==> src/rtl/tx_zc_sched.sv <==
// Round-robin scheduler sharing one ZC phase generator among NUM_REQ requesters.
// Grants a requester, loads its config, pulses start, and acks on end, reject or timeout.
module tx_zc_sched #(
  parameter int unsigned NUM_REQ = 3,
  parameter int unsigned TIMEOUT = 4095
) (
  input  logic                 sys_clk,
  input  logic                 rst,
  input  logic [NUM_REQ-1:0]    req,
  input  logic [NUM_REQ*85-1:0] req_cfg,
  output logic [NUM_REQ-1:0]    ack,
  output logic                 ack_err,
  output logic [1:0]           gnt_idx,
  output logic [4:0]           zc_u,
  output logic [4:0]           zc_v,
  output logic [4:0]           zc_alpha,
  output logic [11:0]          zc_start_index,
  output logic [11:0]          zc_len,
  output logic [11:0]          zc_N_zc,
  output logic [14:0]          zc_Q,
  output logic [15:0]          zc_P,
  output logic                 zc_start,
  input  logic                 zc_busy,
  input  logic                 zc_end,
  output logic                 sched_busy
);

  typedef enum logic [2:0] {
    StIdle,
    StLoad,
    StStart,
    StWaitEnd,
    StDone,
    StErr
  } state_e;

  state_e      state_q, state_d;
  logic [1:0]  sel_q;
  logic [1:0]  gnt_idx_q;
  logic [1:0]  last_gnt_q;
  logic [11:0] cnt_q;
  logic [81:0] cfg_q;

  logic [81:0] cfg_sel;
  logic        pick_valid;
  logic [1:0]  pick_idx;
  logic [1:0]  cand;
  logic        cfg_bad;

  // Packed fields occupy the low 82 bits of each 85-bit slice; the top 3 bits are reserved.
  assign cfg_sel = req_cfg[32'(sel_q) * 85 +: 82];
  assign cfg_bad = (cfg_sel[42:31] < 12'd30) || (cfg_sel[54:43] == 12'd0);

  always_comb begin
    pick_valid = 1'b0;
    pick_idx   = '0;
    cand       = '0;
    for (int unsigned i = 0; i < NUM_REQ; i++) begin
      cand = 2'((32'(last_gnt_q) + 32'd1 + i) % NUM_REQ);
      if (!pick_valid && req[cand]) begin
        pick_valid = 1'b1;
        pick_idx   = cand;
      end
    end
  end

  always_comb begin
    state_d = state_q;
    unique case (state_q)
      StIdle: begin
        if (pick_valid && !zc_busy) state_d = StLoad;
      end
      StLoad: begin
        state_d = cfg_bad ? StErr : StStart;
      end
      StStart: begin
        state_d = StWaitEnd;
      end
      StWaitEnd: begin
        // End-of-sequence wins over a coincident timeout.
        if (zc_end) begin
          state_d = StDone;
        end else if (cnt_q == 12'(TIMEOUT)) begin
          state_d = StErr;
        end
      end
      StDone:  state_d = StIdle;
      StErr:   state_d = StIdle;
      default: state_d = StIdle;
    endcase
  end

  always_ff @(posedge sys_clk) begin
    if (rst) begin
      state_q    <= StIdle;
      sel_q      <= '0;
      gnt_idx_q  <= '0;
      last_gnt_q <= 2'(NUM_REQ - 1);
      cnt_q      <= '0;
      cfg_q      <= '0;
    end else begin
      state_q <= state_d;
      if (state_q == StIdle && pick_valid && !zc_busy) begin
        sel_q <= pick_idx;
      end
      if (state_q == StLoad) begin
        gnt_idx_q <= sel_q;
        cfg_q     <= cfg_sel;
      end
      if (state_q == StStart) begin
        cnt_q <= '0;
      end else if (state_q == StWaitEnd) begin
        cnt_q <= cnt_q + 12'd1;
      end
      if (state_q == StDone || state_q == StErr) begin
        last_gnt_q <= gnt_idx_q;
      end
    end
  end

  always_comb begin
    ack = '0;
    if (state_q == StDone || state_q == StErr) ack[gnt_idx_q] = 1'b1;
  end

  assign ack_err        = (state_q == StErr);
  assign zc_start       = (state_q == StStart);
  assign sched_busy     = (state_q != StIdle);
  assign gnt_idx        = gnt_idx_q;
  assign zc_u           = cfg_q[81:77];
  assign zc_v           = cfg_q[76:72];
  assign zc_alpha       = cfg_q[71:67];
  assign zc_start_index = cfg_q[66:55];
  assign zc_len         = cfg_q[54:43];
  assign zc_N_zc        = cfg_q[42:31];
  assign zc_Q           = cfg_q[30:16];
  assign zc_P           = cfg_q[15:0];

endmodule
==> config.mk <==
export PLATFORM = asap7
export DESIGN_NAME = tx_zc_sched
export DESIGN_NICKNAME = d
export VERILOG_FILES = /design/src/rtl/tx_zc_sched.sv
export SDC_FILE = /design/constraint.sdc
export NUM_CORES = 1
export LEC_CHECK = 0
export BUFFER_PORTS_ARGS = -buffer_cell BUFx2_ASAP7_75t_R
export CORE_ASPECT_RATIO = 1.25
export CORE_MARGIN = 3
export CORE_UTILIZATION = 52
export CORNER = WC
export CTS_CLUSTER_SIZE = 12
export DETAILED_ROUTE_END_ITERATION = 8
export PLACE_DENSITY = 0.95
export REMOVE_ABC_BUFFERS = 1
export SLEW_MARGIN = 20
export SYNTH_ARGS = -nofsm -noshare
export SYNTH_HDL_FRONTEND = slang
export SYNTH_SLANG_ARGS = --single-unit
==> constraint.sdc <==
# times in ps, capacitances in fF
create_clock -name sys_clk -period 680 [get_ports sys_clk]
set_input_delay 102 -clock sys_clk [delete_from_list [all_inputs] [get_ports sys_clk]]
set_output_delay 102 -clock sys_clk [all_outputs]
set_load 2 [all_outputs]
==> asap7_excerpts/config.mk <==
# Excerpt of asap7/config.mk
# A value set with ?= is a default, which the design's own settings replace.
export DONT_USE_CELLS          = *x1p*_ASAP7* *xp*_ASAP7*
export DONT_USE_CELLS          += SDF* ICG*
export IO_PLACER_H             ?= M4
export IO_PLACER_V             ?= M5
export MIN_ROUTING_LAYER       ?= M2
export MIN_CLK_ROUTING_LAYER   ?= M4
export MAX_ROUTING_LAYER       ?= M7
==> asap7_excerpts/tech.lef <==
# Excerpt of asap7/lef/asap7_tech_1x_201209.lef
LAYER M1
  TYPE ROUTING ;
  DIRECTION VERTICAL ;
  PITCH 0.036 ;
  WIDTH 0.018 ;
END M1
LAYER M2
  TYPE ROUTING ;
  DIRECTION HORIZONTAL ;
  WIDTH 0.018 ;
  PITCH 0.045 0.036 ;
END M2
LAYER M3
  TYPE ROUTING ;
  DIRECTION VERTICAL ;
  PITCH 0.036 ;
  WIDTH 0.018 ;
END M3
LAYER M4
  TYPE ROUTING ;
  DIRECTION HORIZONTAL ;
  PITCH 0.048 ;
  WIDTH 0.024 ;
END M4
LAYER M5
  TYPE ROUTING ;
  DIRECTION VERTICAL ;
  PITCH 0.048 ;
  WIDTH 0.024 ;
END M5
LAYER M6
  TYPE ROUTING ;
  DIRECTION HORIZONTAL ;
  PITCH 0.064 ;
  WIDTH 0.032 ;
END M6
LAYER M7
  TYPE ROUTING ;
  DIRECTION VERTICAL ;
  PITCH 0.064 ;
  WIDTH 0.032 ;
  TYPE ROUTING ;
  DIRECTION VERTICAL ;
END M7
# Excerpt of asap7/lef/asap7sc7p5t_28_R_1x_220121a.lef
SITE asap7sc7p5t
  CLASS CORE ;
  SIZE 0.054 BY 0.270 ;
END asap7sc7p5t
==> asap7_excerpts/setRC.tcl <==
# Excerpt of asap7/setRC.tcl
# kohm/um and fF/um, for estimates until the routed wires are extracted.
set_layer_rc -layer M2 -resistance 4.62311E-02 -capacitance 1.84542E-01
set_layer_rc -layer M3 -resistance 3.63251E-02 -capacitance 1.53955E-01
set_layer_rc -layer M4 -resistance 2.03083E-02 -capacitance 1.89434E-01
set_layer_rc -layer M5 -resistance 1.93005E-02 -capacitance 1.71593E-01
set_layer_rc -layer M6 -resistance 1.18619E-02 -capacitance 1.76146E-01
set_layer_rc -layer M7 -resistance 1.25311E-02 -capacitance 1.47030E-01
set_wire_rc -signal -resistance 3.23151E-02 -capacitance 1.73323E-01
set_wire_rc -clock -resistance 5.13971E-02 -capacitance 1.44549E-01
==> asap7_excerpts/cells.lib <==
/* An excerpt, not the whole library; the values are those that the flow read. Cells: for some kinds
   of gate, the type with the most instances after synthesis (run 1). Some cells of the worst setup
   path after layout (run 1) are included. Some of that path's arcs have their delay table, in full.
   The other tables are samples, cut to their first index points. All files have the units and
   conditions of the first. Other cells, attributes and tables are omitted. */
/* asap7/lib/NLDM/asap7sc7p5t_AO_RVT_SS_nldm_211120.lib.gz */
library (asap7sc7p5t_AO_RVT_SS_nldm_211120) {
  delay_model : table_lookup;
  capacitive_load_unit (1,ff);
  leakage_power_unit : "1pW";
  time_unit : "1ps";
  voltage_unit : "1V";
  nom_temperature : 100;
  nom_voltage : 0.63;
  operating_conditions (PVT_0P63V_100C) {
    process : 1;
    temperature : 100;
    voltage : 0.63;
  }
  lu_table_template (delay_template_7x7_x1) {
    variable_1 : input_net_transition;
    variable_2 : total_output_net_capacitance;
  }
  cell (AO21x1_ASAP7_75t_R) {
    area : 0.08748;
    pin (Y) {
      direction : output;
      function : "(A1 * A2) + (B)";
      timing () {
        related_pin : "A1";
        timing_sense : positive_unate;
        timing_type : combinational;
        cell_fall (delay_template_7x7_x1) {
          index_1 ("5, 10, 20, 40, 80, 160, 320");
          index_2 ("0.72, 1.44, 2.88, 5.76, 11.52, 23.04, 46.08");
          values ( \
            "29.6565, 34.2718, 42.2126, 56.7013, 84.7795, 140.547, 251.876", \
            "31.0481, 35.7188, 43.6294, 58.1717, 86.1846, 141.979, 253.294", \
            "33.9511, 38.566, 46.5066, 61.0042, 89.1069, 144.897, 256.216", \
            "39.9389, 44.5827, 52.5318, 67.0777, 95.1715, 150.938, 262.283", \
            "48.8057, 53.6596, 61.813, 76.6121, 104.773, 160.547, 271.89", \
            "60.6474, 65.8104, 74.2481, 89.0821, 117.506, 173.534, 284.867", \
            "76.6073, 82.1976, 91.075, 106.172, 134.459, 190.638, 302.371" \
          );
        }
      }
    }
    pin (A1) {
      direction : input;
      capacitance : 0.514506;
    }
    pin (A2) {
      direction : input;
      capacitance : 0.528252;
    }
    pin (B) {
      direction : input;
      capacitance : 0.529141;
    }
  }
}
/* asap7/lib/NLDM/asap7sc7p5t_INVBUF_RVT_SS_nldm_220122.lib.gz */
library (asap7sc7p5t_INVBUF_RVT_SS_nldm_211120) {
  lu_table_template (delay_template_7x7_x1) {
    variable_1 : input_net_transition;
    variable_2 : total_output_net_capacitance;
  }
  cell (BUFx2_ASAP7_75t_R) {
    area : 0.0729;
    leakage_power () {
      value : 1885.9;
    }
    pin (Y) {
      direction : output;
      function : "A";
    }
    pin (A) {
      direction : input;
      capacitance : 0.5065;
    }
  }
  cell (BUFx6f_ASAP7_75t_R) {
    area : 0.1458;
    pin (Y) {
      direction : output;
      function : "A";
      timing () {
        related_pin : "A";
        timing_sense : positive_unate;
        timing_type : combinational;
        cell_fall (delay_template_7x7_x1) {
          index_1 ("5, 10, 20, 40, 80, 160, 320");
          index_2 ("2.88, 5.76, 11.52, 23.04, 46.08, 92.16, 184.32");
          values ( \
            "23.4347, 26.8166, 32.4494, 42.4492, 61.4884, 99.0754, 174.014", \
            "25.3251, 28.6431, 34.2268, 44.2316, 63.2571, 100.827, 175.808", \
            "28.8082, 32.1925, 37.8381, 47.8333, 66.8814, 104.484, 179.415", \
            "35.6888, 39.0962, 44.7122, 54.6717, 73.7153, 111.175, 186.126", \
            "45.8207, 49.4843, 55.4354, 65.6246, 84.6795, 122.125, 197.015", \
            "59.1864, 63.2342, 69.599, 80.1976, 99.4632, 136.81, 211.456", \
            "76.2117, 80.7925, 87.8708, 99.0524, 118.571, 156.154, 230.7" \
          );
        }
      }
    }
    pin (A) {
      direction : input;
      capacitance : 1.11924;
    }
  }
  cell (INVx1_ASAP7_75t_R) {
    area : 0.04374;
    leakage_power () {
      value : 707.158;
    }
    pin (Y) {
      direction : output;
      function : "!A";
    }
    pin (A) {
      direction : input;
      capacitance : 0.578766;
    }
  }
}
/* asap7/lib/NLDM/asap7sc7p5t_OA_RVT_SS_nldm_211120.lib.gz */
library (asap7sc7p5t_OA_RVT_SS_nldm_211120) {
  lu_table_template (delay_template_7x7_x1) {
    variable_1 : input_net_transition;
    variable_2 : total_output_net_capacitance;
  }
  cell (OA211x2_ASAP7_75t_R) {
    area : 0.11664;
    pin (Y) {
      direction : output;
      function : "(A1 * B * C) + (A2 * B * C)";
      timing () {
        related_pin : "A2";
        timing_sense : positive_unate;
        timing_type : combinational;
        cell_rise (delay_template_7x7_x1) {
          index_1 ("5, 10, 20, 40, 80, 160, 320");
          index_2 ("1.44, 2.88, 5.76, 11.52, 23.04, 46.08, 92.16");
          values ( \
            "37.2844, 43.7591, 54.6589, 74.1348, 111.435, 185.298, 332.682", \
            "38.6386, 45.1171, 56.013, 75.4973, 112.799, 186.667, 334.032", \
            "41.541, 48.0157, 58.9054, 78.4, 115.705, 189.584, 336.954", \
            "47.8231, 54.2805, 65.1626, 84.6515, 121.968, 195.848, 343.224", \
            "58.3375, 64.9339, 75.8598, 95.3524, 132.721, 206.547, 353.871", \
            "72.3161, 79.0523, 90.2397, 109.89, 147.56, 221.516, 368.843", \
            "91.0032, 98.3797, 109.835, 129.669, 167.146, 241.379, 388.786" \
          );
        }
      }
    }
    pin (A1) {
      direction : input;
      capacitance : 0.452518;
    }
    pin (A2) {
      direction : input;
      capacitance : 0.481403;
    }
    pin (B) {
      direction : input;
      capacitance : 0.364942;
    }
    pin (C) {
      direction : input;
      capacitance : 0.375156;
    }
  }
}
/* asap7/lib/NLDM/asap7sc7p5t_SEQ_RVT_SS_nldm_220123.lib */
library (asap7sc7p5t_SEQ_RVT_SS_nldm_220123) {
  power_lut_template (passive_power_template_7x1) {
    variable_1 : input_transition_time;
  }
  cell (DFFHQNx1_ASAP7_75t_R) {
    area : 0.2916;
    leakage_power () {
      value : 3148.24;
    }
    pin (QN) {
      direction : output;
      function : "IQN";
    }
    pin (CLK) {
      direction : input;
      capacitance : 0.446638;
      internal_power () {
        when : "(!D * !QN)";
        fall_power (passive_power_template_7x1) {
          index_1 ("5, 10, 20");
          values ( \
            "0.451302, 0.449199, 0.445102" \
          );
        }
      }
    }
    pin (D) {
      direction : input;
      capacitance : 0.524726;
    }
    ff (IQN,IQNN) {
      clocked_on : "CLK";
      next_state : "!D";
    }
  }
}
# ---- Cells and area after synthesis (run 1), for the excerpt's cell types
# cell n area_um2
set synth_cell_usage {}
lappend synth_cell_usage {BUFx2 147 10.716}
lappend synth_cell_usage {DFFHQNx1 103 30.035}
lappend synth_cell_usage {INVx1 93 4.068}
lappend synth_cell_usage {OA211x2 89 10.381}
lappend synth_cell_usage {AO21x1 83 7.261}
lappend synth_cell_usage {BUFx6f 3 0.437}
lappend synth_cell_usage {{types not in the excerpt (19)} 275 29.247}
lappend synth_cell_usage {total 793 92.146}

# ---- Worst setup path after layout (run 1), arc by arc
# With extracted wires. A load is pins plus wire; the timer also models wire resistance, so a delay can differ from the table's value at that load.
dict set report layout_launch {
  path_type {register -> register}
  launch_clock_arrival_ps 95.5
}
# cell arc edges input_wire_delay_ps input_transition_ps fanout load_fF arc_delay_ps out_arrival_ps
set layout_arcs {}
lappend layout_arcs {DFFHQNx3 {CLK to QN} {rise to rise} 0.0 42.5 9 7.16 122.3 217.8}
lappend layout_arcs {INVx3 {A to Y} {rise to fall} 0.4 67.2 2 2.19 21.3 239.5}
lappend layout_arcs {BUFx6f {A to Y} {fall to fall} 0.1 22.9 84 56.01 45.0 284.6}
lappend layout_arcs {AO21x1 {A1 to Y} {fall to fall} 75.6 248.5 1 0.58 68.4 428.7}
lappend layout_arcs {AO22x1 {B1 to Y} {fall to fall} 0.1 20.2 2 1.30 45.5 474.3}
lappend layout_arcs {OR4x1 {C to Y} {fall to fall} 0.1 29.3 1 0.80 61.0 535.4}
lappend layout_arcs {OR5x1 {E to Y} {fall to fall} 0.1 22.9 3 2.16 86.7 622.2}
lappend layout_arcs {AOI21x1 {A2 to Y} {fall to rise} 0.2 42.3 1 0.66 22.6 645.0}
lappend layout_arcs {OA211x2 {A2 to Y} {rise to rise} 0.1 35.9 1 0.70 43.2 688.3}
dict set report layout_path_end {
  arrival_time_ps 688.3
  required_ps 761.3
  path_slack_ps 73.0
}

==> results of run 1 <==
==> cell families after synthesis <==
group	count (synthesis)	share of synthesized area
buf+inv	247	0.1687
xor+xnor	4	0.006962
simple gates	177	0.1710
compound gates	262	0.3274
flops	103	0.3259
==> path summary, 6_finish.rpt <==
| path | from | endpoint | slack [ps] | cells past startpoint |
|---|---|---|---|---|
| worst max-delay path | sel_q[0] | state_q[2] | 73 | 8 |
| worst min-delay path | rst | sel_q[0] | 31 | 2 |
| worst max register to register | sel_q[0] | state_q[2] | 73 | 8 |
| worst min register to register | cnt_q[1] | cnt_q[1] | 104 | 2 |
==> Yosys cell counts <==
cell type / number
INVx1: 93
OAI21x1: 3
NOR2x1: 7
XOR2x2: 4
BUFx4f: 1
OR4x1: 9
INVx2: 2
AO221x1: 59
OA211x2: 89
AO21x1: 83
AND3x1: 14
NAND2x1: 34
AOI21x1: 3
OR3x1: 16
AO22x1: 23
BUFx6f: 3
OA21x2: 2
OR5x1: 1
BUFx2: 147
AND4x1: 3
NOR3x1: 1
BUFx3: 1
AND2x2: 87
OR2x2: 5
DFFHQNx1: 103
==> critical path: stages (launching register included) <==
cell	delay, ps
DFFHQNx3	122
INVx3	21
BUFx6f	45
AO21x1	68
AO22x1	46
OR4x1	61
OR5x1	87
AOI21x1	23
OA211x2	43
==> layer usage <==
| layer | vias up | global-route usage |
|---|---|---|
| M3 | 678 | 0.1564 |
| M2 | 4021 | 0.1287 |
| M7 | - | 0 |
| M1 | 3119 | - |
| M5 | 0 | 0.1018 |
| M6 | 0 | 0 |
| M4 | 260 | 0.08593 |
==> state kept, by name (all words and copies together) (netlist names) <==
signal      flops
cfg_q          82
last_gnt_q      2
cnt_q          12
state_q         3
sel_q           2
gnt_idx         2
==> cell type report <==
class | count | area (µm²) | share of cell area
Sequential cell | 103 | 30.09 | 0.2670
Multi-Input combinational cell | 443 | 46.57 | 0.4131
Tap cell | 108 | 3.149 | 0.02794
Inverter | 95 | 4.214 | 0.03738
Clock buffer | 12 | 1.502 | 0.01332
Clock inverter | 2 | 0.1750 | 0.001552
Timing Repair Buffer | 359 | 27.02 | 0.2397
==> metrics by stage <==
step / instances / TNS [ps] / cell area, µm² / power (mW)
3_5_place_dp: 1104 / 0 / 110.3 / 0.3939
6_report: 1122 / 0 / 112.7 / 0.4683
3_3_place_gp: 1104 / 0 / 110.3 / 0.3914
5_1_grt: 1122 / 0 / 112.7 / 0.4841
2_1_floorplan: 641 / -38532 / 80.79 / 0.3353
4_1_cts: 1118 / 0 / 111.9 / 0.4668
==> power by group <==
group	total (mW)	internal (mW)	switching (mW)
Sequential	0.195	0.183	0.0108
Combinational	0.196	0.101	0.0936
Clock	0.0782	0.0338	0.0444
Total	0.468	0.318	0.149
==> results by group, run 1 <==
Outcome
  – Status: finished, final reports clean

CTS
  – # resized after CTS: 0
  – Hold-fix buffers, CTS: 0
  – Root Driver: BUFx4
  – Clock sinks: 103
  – Max Buffers Root-to-Sink: 2
  – Setup bufs post-CTS: 0
  – Num CTS Buffers: 9
  – Clk pin slew, worst setup/hold paths: 42 ps
  – CTS tree: done
  – H-tree levels: 3
  – Clk Latency, worst-skew pair: 96 ps

Global route
  – Largest net degree at the start of global routing: 85
  – GRT overflow: 0
  – GRT Total Usage: 0.09316
  – First-pass GRT wire length: 4263 µm
  – Number of global-route vias before repair: 7,693

Floorplan
  – Die height: 20.88 µm
  – I/O pin count: 352
  – Row cnt: 54
  – Initial core utilization: 0.5320
  – Core area: 173.2 µm²
  – Die Footprint: 373.9 µm²
  – Width of the chip: 17.91 µm

Setup path
  – Worst path required time: 761 ps
  – Setup crit end kind: register
  – Crit path max fanout: 84
  – Critical path class: reg -> reg
  – Critical path arrival: 688 ps
  – Startpoint Class: register

Logic synthesis
  – Mapped cell area: 92.15 µm²
  – Synth unique cells: 25
  – Area leader, netlist: DFFHQNx1
  – Post-synth top area share: 0.3259
  – Mapped Cells: 793
  – Top cells by area, synth: DFFHQNx1 33%, BUFx2 12%, OA211x2 11%
  – Syn Area/Cell: 0.1162 µm²
  – Seq cells post-synth: 103
  – Yosys warning count: 1
  – Post-synthesis sequential area ratio: 0.3259

Routing
  – DR vias: 8,078
  – Routed Antenna Nets: 0
  – DRT Wirelength: 3047 µm
  – Routed length per instance: 2.716 µm
  – Routed length on M4: 594 µm
  – Via/cell ratio: 7.200
  – M2 wire length: 706 µm
  – DR top layer: M5
  – DRC: 0
  – Routed M3 length: 1198 µm
  – Drt first pass iters: 4
  – Initial DRC count: 237

Timing
  – Fin crit share: 0.8926
  – Slew at the pin closest to its max-slew limit: 274.6 ps
  – Period minus WS final: 607.0 ps
  – Achievable Freq: 1.647 GHz
  – Skew final: 6.928 ps
  – Worst slew margin: 0.1420
  – Final number of hold-violating endpoints: 0
  – Max Slew Vio Count: 0
  – RSZ-0062 raised after global routing: no
  – Fin Hold WS: 30.72 ps
  – Final setup viols: 0
  – Setup ws final: 73.02 ps

Place
  – DPL Wire Length: 2535 µm
  – RD Place Congestion: 0.5519
  – Port Buffers: 342
  – Place WS: 102.8 ps

Cells and area
  – Final core area utilization: 0.6508
  – Most common cell after layout, fill and taps aside: BUFx2
  – Inserted Diodes: 0
  – Commonest non-fill, non-tap cells in the layout: 349 x BUFx2, 101 x DFFHQNx1, 92 x INVx1
  – NumNets Final: 1,273
  – Share of cells above drive strength 1: 0.5572
  – Area delta synth->final: 22.33%
  – Filler cell count: 894

Flow run
  – Max cap viols: 0

Power and ir drop
  – Peak VDD IR: 1433 µV
  – PD cells: 4155 nW/µm²
  – Leakage Power: 1360 nW

Hold path
  – Hold crit path type: in -> reg
No activity file was read; power rests on OpenSTA's default activity.
==> run 2, diff against run 1 <==
- ABC_AREA: not set -> 1
- CORE_UTILIZATION: 52 -> 54
==> results by group, run 2 <==
Logic synthesis
  – Top cells by area, synth: DFFHQNx1 30%, OAI21x1 14%, OA21x2 9.0%
  – Post-synth top area share: 0.2961
  – Syn Area/Cell: 0.1171 µm²
  – Seq cells post-synth: 103
  – Most frequent cells after synthesis: 193 x INVx1, 122 x OAI21x1, 103 x DFFHQNx1, 89 x OA21x2, 70 x AOI21x1
  – Yosys warning count: 1
  – Async set-reset flop share out of synthesis: 0
  – Count leader, synth: INVx1
  – Post-synthesis sequential area ratio: 0.2961
  – Mapped cell area: 101.4 µm²
  – Main synth FF type: DFFHQNx1
  – Synth unique cells: 35
  – Mapped Cells: 866
  – Area leader, netlist: DFFHQNx1

Setup path
  – Crit path max fanout: 47
  – Cell Chain, Critical Path: BUFx5 > BUFx3 > OA21x2 > OAI21x1 > AO221x1 > INVx1
  – Largest stage delay, worst path: 111 ps
  – Setup crit end kind: register
  – CP top delay family: buffers and inverters
  – Critical path class: reg -> reg
  – Startpoint Class: register
  – Worst path required time: 759 ps
  – Critical path arrival: 598 ps
  – CP Buf/Inv Count: 3
  – Critical Path Slowest Stage Cell: DFFHQNx3

Timing
  – Slew at the pin closest to its max-slew limit: 234.7 ps
  – Achievable Freq: 1.928 GHz
  – Worst slew margin: 0.2665
  – Max Slew Vio Count: 0
  – Period minus WS final: 518.7 ps
  – Final setup viols: 0
  – Fin crit share: 0.7628
  – Skew final: 7.257 ps
  – Final number of hold-violating endpoints: 0
  – RSZ-0062 raised after global routing: no

CTS
  – Root Driver: BUFx4
  – # resized after CTS: 0
  – Setup bufs post-CTS: 0
  – Clk pin slew, worst setup/hold paths: 48 ps
  – Clk Latency, worst-skew pair: 98 ps
  – CTS tree: done
  – Clock sinks: 103
  – Num CTS Buffers: 9
  – Hold-fix buffers, CTS: 0
  – Max Buffers Root-to-Sink: 2
  – H-tree levels: 3

Floorplan
  – Core area: 181.2 µm²
  – Die height: 21.32 µm
  – I/O pin count: 352
  – Initial core utilization: 0.5596
  – Die Footprint: 389.3 µm²
  – Row cnt: 55
  – Width of the chip: 18.26 µm

Place
  – RD Place Congestion: 0.5597
  – DPL Wire Length: 2849 µm
  – Port Buffers: 342
  – Area after DPL: 124.7 µm²

Routing
  – Routed length per instance: 2.648 µm
  – DR vias: 8,993
  – DRT Wirelength: 3387 µm
  – Routed Antenna Nets: 0
  – DRC: 0
  – Via/cell ratio: 7.031
  – Drt first pass iters: 4
  – Initial DRC count: 234

Global route
  – Largest net degree at the start of global routing: 98
  – Number of global-route vias before repair: 8,508
  – GRT overflow: 0
  – First-pass GRT wire length: 4892 µm
  – GRT Total Usage: 0.1011

Power and ir drop
  – Leakage Power: 1545 nW
  – PD cells: 5254 nW/µm²
  – Peak VDD IR: 2163 µV

Cells and area
  – Final core area utilization: 0.6997
  – Area delta synth->final: 25.03%
  – Top flop regs: cfg_q: 82 flops, cnt_q: 12 flops, state_q: 3 flops
  – Commonest non-fill, non-tap cells in the layout: 344 x BUFx2, 193 x INVx1, 122 x OAI21x1
  – Inserted Diodes: 0
  – Most common cell after layout, fill and taps aside: BUFx2
  – Share of cells above drive strength 1: 0.4192
  – Most flop-heavy register: cfg_q
  – Fin area: 126.8 µm²
  – NumNets Final: 1,426
  – Max FFs per register: 82

Outcome
  – Status: finished, final reports clean

Hold path
  – Hold crit path type: in -> reg

Flow run
  – Max cap viols: 0
==> run 2: changes by cell type after synthesis, moves of 9 or more <==
cell / delta
OA211x2: -87
NAND3x1: +16
OAI21x1: +119
AO21x1: -69
BUFx2: -97
AO22x1: -22
AND2x2: -78
OA21x2: +87
OR4x1: -9
INVx1: +100
AOI21x1: +67
OR3x1: -14
NOR2x1: +47
==> run 2: report_power, final <==
part / switching (mW) / internal, mW / total [mW] / leakage (nW)
clock network: 0.0516 / 0.0395 / 0.0912 / 38.9
registers: 0.0171 / 0.200 / 0.218 / 279
logic: 0.203 / 0.153 / 0.357 / 1230
total: 0.272 / 0.393 / 0.666 / 1540
==> run 2: worst min-delay path, stage by stage <==
cell and delay (ps):
BUFx2 20, NOR2x1 19, OAI21x1 16, AOI21x1 14
==> run 2: logic make-up (layout without fill, tap and decap cells) <==
kind of cell    Yosys count  count (layout)  share of synthesized area
flops                   103             103                     0.2961
buf+inv                 268             571                     0.1515
simple gates            133             133                     0.1340
compound gates          362             362                     0.4183
==> run 2: final cells by class <==
class                      instances  area, µm²
sequential                       103      30.09
clock inverter                     5     0.5540
multi-input combinational        495      56.02
timing repair buffer             356      26.39
inverter                         199      8.981
fill                             889      54.43
tap                              110      3.208
clock buffer                      11      1.560
==> run 2: per-stage QoR <==
| stage | hold slack [ps] | TNS [ps] | worst slack (ps) | instances | total power [mW] |
|---|---|---|---|---|---|
| 2_1_floorplan | 86.10 | -47485 | -702.7 | 797 | 0.5178 |
| 3_3_place_gp | 89.80 | 0 | 179.8 | 1261 | 0.5756 |
| 3_5_place_dp | 89.24 | 0 | 172.3 | 1263 | 0.5816 |
| 4_1_cts | 42.54 | 0 | 165.3 | 1279 | 0.6683 |
| 5_1_grt | 41.82 | 0 | 141.4 | 1279 | 0.6922 |
| 6_report | 46.91 | 0 | 161.3 | 1279 | 0.6662 |
==> run 2: path summary, 6_finish.rpt <==
kind                end  startpoint  slack, ps  cells after the start
min reg2reg    cnt_q[3]    cnt_q[3]         90                      1
min          state_q[1]      zc_end         47                      4
max           cfg_q[75]    sel_q[1]        161                      6
max reg2reg   cfg_q[75]    sel_q[1]        161                      6
==> run 2: metal layers <==
metal | vias up | global-route usage | wire [µm]
M7 | - | 0 | 0
M3 | 774 | 0.1786 | 1382
M1 | 3458 | - | -
M6 | 0 | 0 | 0
M4 | 292 | 0.07692 | 618
M2 | 4467 | 0.1605 | 855
M5 | 2 | 0.09108 | 531
